$ cat src/rtl/alu_uart_interface.sv
// alu_uart_interface: collects operand A, operand B and an opcode byte from a
// UART receiver, presents them to an external combinational ALU, then hands
// the ALU result to a UART transmitter and waits for it to finish the byte.
module alu_uart_interface #(
  parameter int NB_DATA = 8,
  parameter int NB_OP   = 6
) (
  input  logic                      i_clk,
  input  logic                      i_rst_n,
  input  logic        [NB_DATA-1:0] i_rx_data,
  input  logic                      i_rx_done,
  input  logic                      i_tx_done,
  input  logic signed [NB_DATA-1:0] i_alu_result,
  output logic signed [NB_DATA-1:0] o_alu_data_A,
  output logic signed [NB_DATA-1:0] o_alu_data_B,
  output logic        [NB_OP-1:0]   o_alu_op,
  output logic        [NB_DATA-1:0] o_tx_data,
  output logic                      o_tx_start,
  output logic                      o_busy
);

  typedef enum logic [2:0] {
    WAIT_A,
    WAIT_B,
    WAIT_OP,
    EXEC,
    WAIT_TX
  } state_t;

  state_t state;
  state_t state_next;

  // One-cycle load strobes decoded from the current state and inputs.
  logic cap_a;
  logic cap_b;
  logic cap_op;
  logic exec;

  // Next-state and load-strobe decode; rx bytes outside the three capture
  // states fall through the defaults and are therefore dropped.
  always_comb begin
    // NOTE: every output of this block gets a default before the case so no
    // path leaves a signal unassigned, which would otherwise infer a latch.
    state_next = state;
    cap_a      = 1'b0;
    cap_b      = 1'b0;
    cap_op     = 1'b0;
    exec       = 1'b0;
    case (state)
      WAIT_A: begin
        if (i_rx_done) begin
          cap_a      = 1'b1;
          state_next = WAIT_B;
        end
      end
      WAIT_B: begin
        if (i_rx_done) begin
          cap_b      = 1'b1;
          state_next = WAIT_OP;
        end
      end
      WAIT_OP: begin
        if (i_rx_done) begin
          cap_op     = 1'b1;
          state_next = EXEC;
        end
      end
      EXEC: begin
        exec       = 1'b1;
        state_next = WAIT_TX;
      end
      WAIT_TX: begin
        if (i_tx_done) begin
          state_next = WAIT_A;
        end
      end
      default: state_next = WAIT_A;
    endcase
  end

  // State register with synchronous active-low reset.
  always_ff @(posedge i_clk) begin
    // NOTE: reset is tested inside the clocked block only (not in the
    // sensitivity list), so it acts synchronously and wins over every event.
    if (!i_rst_n) begin
      state <= WAIT_A;
    end else begin
      state <= state_next;
    end
  end

  // Operand, opcode and result registers plus the tx_start pulse.
  always_ff @(posedge i_clk) begin
    // NOTE: sequential state uses non-blocking assignments so all registers
    // update together from pre-edge values, independent of statement order.
    if (!i_rst_n) begin
      o_alu_data_A <= '0;
      o_alu_data_B <= '0;
      o_alu_op     <= '0;
      o_tx_data    <= '0;
      o_tx_start   <= 1'b0;
    end else begin
      // EXEC lasts exactly one cycle, so this can never be high twice in a row.
      o_tx_start <= exec;
      if (cap_a) begin
        o_alu_data_A <= i_rx_data;
      end
      if (cap_b) begin
        o_alu_data_B <= i_rx_data;
      end
      if (cap_op) begin
        // Upper bits of the opcode byte are discarded; undefined codes pass.
        o_alu_op <= i_rx_data[NB_OP-1:0];
      end
      if (exec) begin
        o_tx_data <= i_alu_result;
      end
    end
  end

  assign o_busy = (state == EXEC) || (state == WAIT_TX);

endmodule

$ cat config.mk
export PLATFORM = asap7
export DESIGN_NAME = alu_uart_interface
export DESIGN_NICKNAME = d
export VERILOG_FILES = /design/src/rtl/alu_uart_interface.sv
export SDC_FILE = /design/constraint.sdc
export NUM_CORES = 1
export LEC_CHECK = 0
export ABC_AREA = 1
export BUFFER_PORTS_ARGS = -buffer_cell BUFx3_ASAP7_75t_R
export CORE_ASPECT_RATIO = 1.25
export CORE_MARGIN = 2
export CORE_UTILIZATION = 45
export CORNER = TC
export CTS_CLUSTER_SIZE = 10
export DETAILED_ROUTE_END_ITERATION = 6
export PLACE_DENSITY = 0.71
export SYNTH_ARGS = -nofsm -noshare
export SYNTH_HDL_FRONTEND = slang
export SYNTH_SLANG_ARGS = --single-unit
$ cat constraint.sdc
# times in ps, capacitances in fF
create_clock -name i_clk -period 320 [get_ports i_clk]
set_clock_uncertainty 5 [all_clocks]
set_input_delay 64 -clock i_clk [delete_from_list [all_inputs] [get_ports i_clk]]
set_output_delay 64 -clock i_clk [all_outputs]
set_load 5 [all_outputs]
Word-level counts from Yosys, hierarchy flattened. Cells that the tools add are included. W data, S select, Z words.

Register bits: 34. Bits of input ports: 20. Output and inout bits: 32. Logic and storage cells: 27.

Eq/ne operators: 8. Multiplexer cells: 10. Reduce and logical (&&, ||, !) cells: 3.

Operators by type and width (number): $pmux W3 S5 (1); $mux W3 (4); $ne A2 B2 Y1 const B (4); $eq A3 B2 Y1 const B (2); $mux W1 (5); $reduce_and A4 Y1 (1); $eq A3 B1 Y1 const B (1); $eq A3 B3 Y1 const B (1); $logic_not A3 Y1 (1); $logic_or A1 B1 Y1 (1).

Longest topological paths before layout. Gate-level depths: netlist of the first run.

Word-level depth: 3. Depth in mapped cells: 8. Depth with buffers taken out: 7.

Worst setup path before layout of the first run. Ideal clock, no wire load.

Path type: register to output. From: register state[1]. To: output port o_busy. Arrival: 191.7 ps. Slack: 59.3 ps. Cell stages (with the launch flop): 6. Buffers on the path: 1. Cell sequence: DFFHQNx1 > INVx3 > AND3x4 > INVx4 > BUFx6f > OAI21x1.

Cells in the longest elaborated chain, start to end: 2.

RTL lines: from (decl) (line 30) `state_t state;`; from (signal assigned) (line 88) `state <= state_next;`; $eq A3 B2 Y1 / $eq A3 B3 Y1 (equally long branches) (line 121) `assign o_busy = (state == EXEC) || (state == WAIT_TX);`; $logic_or A1 B1 Y1 (*) (line 121); to (decl) (line 19) `output logic o_busy`.

Mark *: on every way between the ends. The rest lies on a longest branch, timed or not.

Worst setup path after layout of the first run.
From: register state[0]. To: output port o_busy.

Same word-level chain as after synthesis.

==> results of run 1 <==
==> metrics by stage <==
stage / utilization [%] / worst slack, ps / cell area (um2) / hold slack, ps / power [mW]
floorplan: - / 59.32 / 24.48 / 46.48 / 0.2010
global placement: 57.94 / 53.09 / 29.64 / 48.01 / 0.2184
detailed placement: 57.94 / 51.14 / 29.64 / 48.26 / 0.2188
CTS: 59.11 / 0.4665 / 30.24 / 23.30 / 0.2763
global route: 59.99 / 4.784 / 30.69 / 20.79 / 0.2849
finish: 59.99 / 16.06 / 30.69 / 25.47 / 0.2747
==> layout make-up <==
| type | count | area (um2) | share of cell area [%] |
|---|---|---|---|
| Clock buffer | 6 | 0.4811 | 1.568 |
| Inverter | 39 | 2.012 | 6.556 |
| Multi-Input combinational cell | 104 | 11.47 | 37.39 |
| Sequential cell | 34 | 9.958 | 32.45 |
| Tap cell | 58 | 1.691 | 5.511 |
| Timing Repair Buffer | 58 | 5.074 | 16.53 |
==> per-layer routing <==
| layer | track usage, % | up-vias |
|---|---|---|
| M3 | 7.296 | 71 |
| M7 | 0 | - |
| M2 | 9.123 | 733 |
| M1 | - | 666 |
| M6 | 0 | 0 |
| M5 | 1.420 | 0 |
| M4 | 3.849 | 21 |
==> cell usage after synthesis <==
cell	n	share of area, %
NAND2x2	3	1.8
INVx2	9	2.1
INVx6	1	0.48
AND2x2	13	4.6
NOR2x1	14	5.0
NOR2x2	5	3.0
AND3x4	1	0.83
INVx3	2	0.60
BUFx12f	2	2.1
NAND2x1	17	6.1
AOI21x1	16	7.6
OA21x2	1	0.42
OR3x2	1	0.42
BUFx4	1	0.42
NAND3x2	1	1.2
INVx1	26	4.6
BUFx2	1	0.30
OAI21x1	27	13
AND2x4	4	2.4
NOR3x1	1	0.66
BUFx3	1	0.36
BUFx6f	2	1.2
INVx4	1	0.36
DFFHQNx1	34	41
==> sequential cells by signal, indices dropped and copies added (netlist names) <==
signal,cells
o_tx_data,8
o_tx_start,1
o_alu_data_A,8
o_alu_data_B,8
o_alu_op,6
state,3
==> power by group through the flow <==
stage,logic (mW),registers (mW),clock network [mW]
floorplan,0.0557,0.145,0
global placement,0.0726,0.146,0
detailed placement,0.0729,0.146,0
CTS,0.0739,0.140,0.0623
global route,0.0784,0.140,0.0663
finish,0.0749,0.140,0.0600
==> cell families after synthesis <==
group	synth area share [%]
AO/OA/AOI/OAI	20.91
buffers and inverters	12.63
flip-flops	40.50
AND/OR/NAND/NOR	25.97
==> worst reg2reg max path, stage delays in order, from the launching register on <==
cell and delay, ps:
DFFHQNx2 75, BUFx3 30, NAND2x2 16, INVx3 11, NAND2x2 15, NOR2x2 28, INVx6 19, NAND2x1 13
AOI21x1 12
==> worst paths after layout <==
check / cells past startpoint / to / startpoint
worst max-delay path: 5 / o_busy / state[0]
worst min-delay path: 3 / o_tx_data[6] / i_alu_result[6]
worst max register to register: 8 / o_alu_op[5] / state[2]
worst min register to register: 1 / o_tx_data[3] / o_tx_data[3]
==> repair_timing <==
item	4_1_cts	5_1_grt
cloned	0	0
setup buffers	1	5
gates resized for setup	2	1
pin swaps	0	0
setup endpoints to repair	1	1
==> reports/results.tsv, run 1 <==
stage	metric	value	unit
run_status	status	completed	
worst_setup_path	path_max_fanout	17	
final_layout	drive_gt1_share	45.23	%
floorplanning	start_util	47.85	%
sta	tightest_slew	117.6	ps
final_layout	final_cell_mix	BUFx3, DFFHQNx1, OAI21x1	
logic_synthesis	yosysSeqAreaShare	40.50	%
global_routing	grt_pass1_vias	1470	
global_routing	grt_start_max_net_pins	28	
logic_synthesis	synth-seq-cells	34	
power	static-leakage-power	29.23	nW
power	ir_drop	2.431	mV
route	ant_nets	0	
worst_setup_path	path_cells	INVx2, AND3x4, INVx4, OAI21x1, BUFx3	
clock_tree	htree_levels	2	
power	seqPwrFrac	50.9	%
logic_synthesis	synthDistinctLibCells	24	
clock_tree	cts_tree	built	
sta	maxSlewHeadroom	63.24	%
route	m2Wirelength	177	um
sta	fin_crit_sh	94.98	%
worst_setup_path	path_buf_inv	3	
power	clkPwrFrac	21.8	%
clock_tree	cts-buffers-inserted	5	
worst_setup_path	reg2reg_slack	81	ps
sta	finalSetupViolations	0	
worst_setup_path	cp_top_family	flip-flops	
floorplanning	num_rows	29	
route	vias_per_cell	4.987	
clock_tree	clockBufferDepth	2	
worst_setup_path	max_stage_delay	72	ps
worst_setup_path	crit_slowest_cell	DFFHQNx2	
clock_tree	cts.sinks	34	
route	route.top_layer_used	M5	
floorplanning	die_w	10.60	um
floorplanning	die_h	12.25	um
global_routing	grtUsageTotal	4.363	%
logic_synthesis	syn_area	24.48	um2
power	power.share.switching	31.06	%
route	m3WireLength	176	um
sta	timing.fmax	3290	MHz
sta	hold_viol_final	0	
power	p_int	189.3	uW
final_layout	final_common_cell	BUFx3	
route	m4_length	62	um
logic_synthesis	yosys_warnings	1	
sta	rsz0062_at_grt	false	
final_layout	diodes	0	
global_routing	grt_pass1_wl	724	um
clock_tree	clk_pin_slew	29	ps
power	comb_power_share	27.3	%
final_layout	synthToLayoutAreaGrowth	25.37	%
worst_setup_path	crit_required	251	ps
floorplanning	ios	52	
worst_setup_path	critPathLaunchType	register	
floorplanning	design.core.area	51.16	um2
placed_design	dp_cells	287	
placed_design	dp_hpwl	355	um
route	first_pass_iters	2	
route	drc_errors	0	
route	routed_wl	433	um
sta	finalMaxSlewViolations	0	
flow_run	drv_cap	0	
power	p_switching	85.30	uW
final_layout	finalNonFillerCells	299	
sta	final.setup.tns	0	ps
clock_tree	insertion_delay	49	ps
logic_synthesis	synth_area_per_cell	0.1330	um2
placed_design	port_buffers	51	
route	drtIter0Drc	23	
sta	period_minus_slack	303.9	ps
worst_setup_path	critPathKind	register to primary output	
placed_design	gp_congestion	0.5388	
final_layout	fill_cells	287	
worst_setup_path	critPathCaptureType	primary output	
final_layout	num-nets-final	262	
route	vias	1491	
clock_tree	cts_hold_buf	0	
floorplanning	die_area	129.7	um2
global_routing	grt-ovfl-total	0	
logic_synthesis	synth_nets	204	
hold_path	holdCritPathClass	input pin to register	
logic_synthesis	synthCells	184	
clock_tree	cts_root_buffer	BUFx2	
route	post_drt_wl_per_cell	1.448	um
power	power_density	8950	nW/um2
worst_setup_path	worstPathArrival	235	ps
No activity file was read; power rests on OpenSTA's default activity.
==> inputs of run 2 (changes only) <==
--- a/config.mk
+++ b/config.mk
@@ -7,13 +7,13 @@
 export LEC_CHECK = 0
 export ABC_AREA = 1
 export BUFFER_PORTS_ARGS = -buffer_cell BUFx3_ASAP7_75t_R
-export CORE_ASPECT_RATIO = 1.25
 export CORE_MARGIN = 2
 export CORE_UTILIZATION = 45
 export CORNER = TC
 export CTS_CLUSTER_SIZE = 10
 export DETAILED_ROUTE_END_ITERATION = 6
 export PLACE_DENSITY = 0.71
+export SKIP_CTS_REPAIR_TIMING = 1
 export SYNTH_ARGS = -nofsm -noshare
 export SYNTH_HDL_FRONTEND = slang
 export SYNTH_SLANG_ARGS = --single-unit
--- a/constraint.sdc
+++ b/constraint.sdc
@@ -3,4 +3,4 @@
 set_clock_uncertainty 5 [all_clocks]
 set_input_delay 64 -clock i_clk [delete_from_list [all_inputs] [get_ports i_clk]]
 set_output_delay 64 -clock i_clk [all_outputs]
-set_load 5 [all_outputs]
+set_load 0.5 [all_outputs]
==> run 2 against run 1 <==
- combinational power decreased by 17%
- largest power group unchanged
- count of clock-buffer cells in the layout grew 2
- final area is 0.19% higher
- register-to-register slack got worse by 5 ps
==> reports/results.tsv, run 2 (same netlist as run 1, synthesis figures left out) <==
stage	metric	value	unit	change
run_status	status	completed		
sta	maxSlewHeadroom	67.06	%	+3.8 points
power	p_int	199.5	uW	+5.4%
final_layout	synthToLayoutAreaGrowth	25.61	%	
route	routed_wl	442	um	+2.1%
placed_design	gp_congestion	0.5364		-0.45%
floorplanning	ios	52		unchanged
floorplanning	start_util	47.83	%	about the same
clock_tree	clockBufferDepth	2		unchanged
clock_tree	cts.sinks	34		unchanged
clock_tree	cts_root_buffer	BUFx2		
power	power.share.switching	27.91	%	-3.1 points
route	post_drt_wl_per_cell	1.498	um	+3.5%
final_layout	final_cell_mix	BUFx3, DFFHQNx1, OAI21x1		
sta	rsz0062_at_grt	false		
power	clkPwrFrac	26.8	%	+5.0 points
floorplanning	die_h	11.38	um	-7.1%
global_routing	grt_pass1_vias	1448		-1.5%
global_routing	grt_start_max_net_pins	20		-29%
sta	finalMaxSlewViolations	0		unchanged
power	comb_power_share	22.6	%	-4.7 points
final_layout	drive_gt1_share	45.68	%	+0.45 points
worst_setup_path	worstPathArrival	236	ps	about the same
route	ant_nets	0		unchanged
floorplanning	die_w	11.38	um	+7.4%
global_routing	grt_pass1_wl	711	um	-1.8%
final_layout	fill_cells	298		+3.8%
clock_tree	htree_levels	2		unchanged
placed_design	place_ws	50.90	ps	-0.2406 ps
floorplanning	design.core.area	51.18	um2	about the same
worst_setup_path	startpoint	state[0]		
hold_path	holdCritPathClass	input pin to register		
worst_setup_path	reg2reg_slack	76	ps	-5 ps
sta	tightest_slew	105.4	ps	-12.22 ps
final_layout	reg_top3	o_alu_data_A (8), o_alu_data_B (8), o_tx_data (8)		
route	vias_per_cell	5.146		+3.2%
worst_setup_path	crit_slowest_cell	DFFHQNx2		
clock_tree	insertion_delay	50	ps	about the same
route	drtIter0Drc	28		+22%
placed_design	dpl_cell_area	29.47	um2	-0.59%
placed_design	dp_cells	281		-2.1%
final_layout	diodes	0		unchanged
worst_setup_path	r2r_cells	5		-3
power	static-leakage-power	29.52	nW	+0.96%
power	ir_drop	2.651	mV	+9.0%
sta	finalSetupViolations	0		unchanged
power	power_density	9000	nW/um2	+0.56%
placed_design	port_buffers	51		unchanged
worst_setup_path	endpoint	o_busy		
sta	hold_viol_final	0		unchanged
sta	timing.fmax	3281	MHz	-0.28%
worst_setup_path	r2r-end	o_alu_data_A[2]		
floorplanning	num_rows	26		-10%
final_layout	num-nets-final	262		unchanged
sta	fin_crit_sh	95.25	%	+0.27 points
worst_setup_path	critPathCaptureType	primary output		
route	vias	1518		+1.8%
route	drc_errors	0		unchanged
route	first_pass_iters	4		+2
worst_setup_path	max_stage_delay	76	ps	+4 ps
worst_setup_path	crit_required	251	ps	about the same
floorplanning	die_area	129.4	um2	-0.28%
power	p_switching	77.24	uW	-9.5%
flow_run	drv_cap	0		unchanged
worst_setup_path	critPathKind	register to primary output		
sta	fin_ws	15.19	ps	-0.8647 ps
sta	whs	23.06	ps	-2.405 ps
final_layout	seq_area	9.958	um2	unchanged
worst_setup_path	r2r-start	state[2]		
clock_tree	clk_pin_slew	31	ps	about the same
worst_setup_path	path_max_fanout	17		unchanged
global_routing	grtUsageTotal	4.395	%	+0.032 points
final_layout	finalNonFillerCells	295		-1.3%
worst_setup_path	path_cells	INVx2, AND3x4, INVx4, OAI21x1, BUFx3		
clock_tree	cts_tree	built		
worst_setup_path	critPathLaunchType	register		
final_layout	final_area	30.75	um2	+0.19%
final_layout	final_common_cell	BUFx3		
sta	period_minus_slack	304.8	ps	+0.8647 ps
clock_tree	cts-buffers-inserted	5		unchanged
placed_design	dp_hpwl	354.4	um	-0.17%
power	seqPwrFrac	50.6	%	-0.3 points
global_routing	grt-ovfl-total	0		unchanged
final_layout	multiInputGateArea	11.47	um2	unchanged
## run 2: per-layer routing
metal,wire length [um],global-route usage (%),up-vias
M1,-,-,668
M2,190,9.576,743
M3,173,7.288,78
M4,58,3.646,29
M5,19,1.239,0
M6,0,0,0
M7,0,0,-
## run 2: stage by stage
step                total power, mW  util, %  TNS, ps
floorplan                    0.1897        -        0
global placement             0.2068    57.58        0
detailed placement           0.2072    57.58        0
CTS                          0.2781    58.97   -12.05
global route                 0.2867    60.09        0
finish                       0.2767    60.09        0
## run 2: power by group through the flow
stage	Clock [mW]	Sequential, mW	Combinational [mW]
after global routing	0.0800	0.140	0.0662
after global placement	0	0.146	0.0609
after floorplan	0	0.145	0.0444
after CTS	0.0763	0.140	0.0615
final	0.0741	0.140	0.0625
after detailed placement	0	0.146	0.0613
## run 2: layout make-up
cell class	instances	area share, %
clock buffer	8	2.323
inverter	39	6.543
multi-input combinational	104	37.32
sequential	34	32.39
tap	52	4.931
timing repair buffer	58	16.50
## run 2: worst min-delay path by stage
stage	from	end	cells past startpoint
3_5_place_dp	o_tx_data[6]	o_tx_data[6]	1
2_1_floorplan	o_tx_data[0]	o_tx_data[0]	1
5_1_grt	i_alu_result[1]	o_tx_data[1]	3
4_1_cts	i_alu_result[7]	o_tx_data[7]	3
3_3_place_gp	o_tx_data[3]	o_tx_data[3]	1
6_report	i_alu_result[2]	o_tx_data[2]	3
## run 2: worst max-delay path: cells and delay by family, from the launching register on
kind / cells / cell delay, ps
flops: 1 / 76
buf+inv: 3 / 62
simple gates: 1 / 33
compound gates: 1 / 13
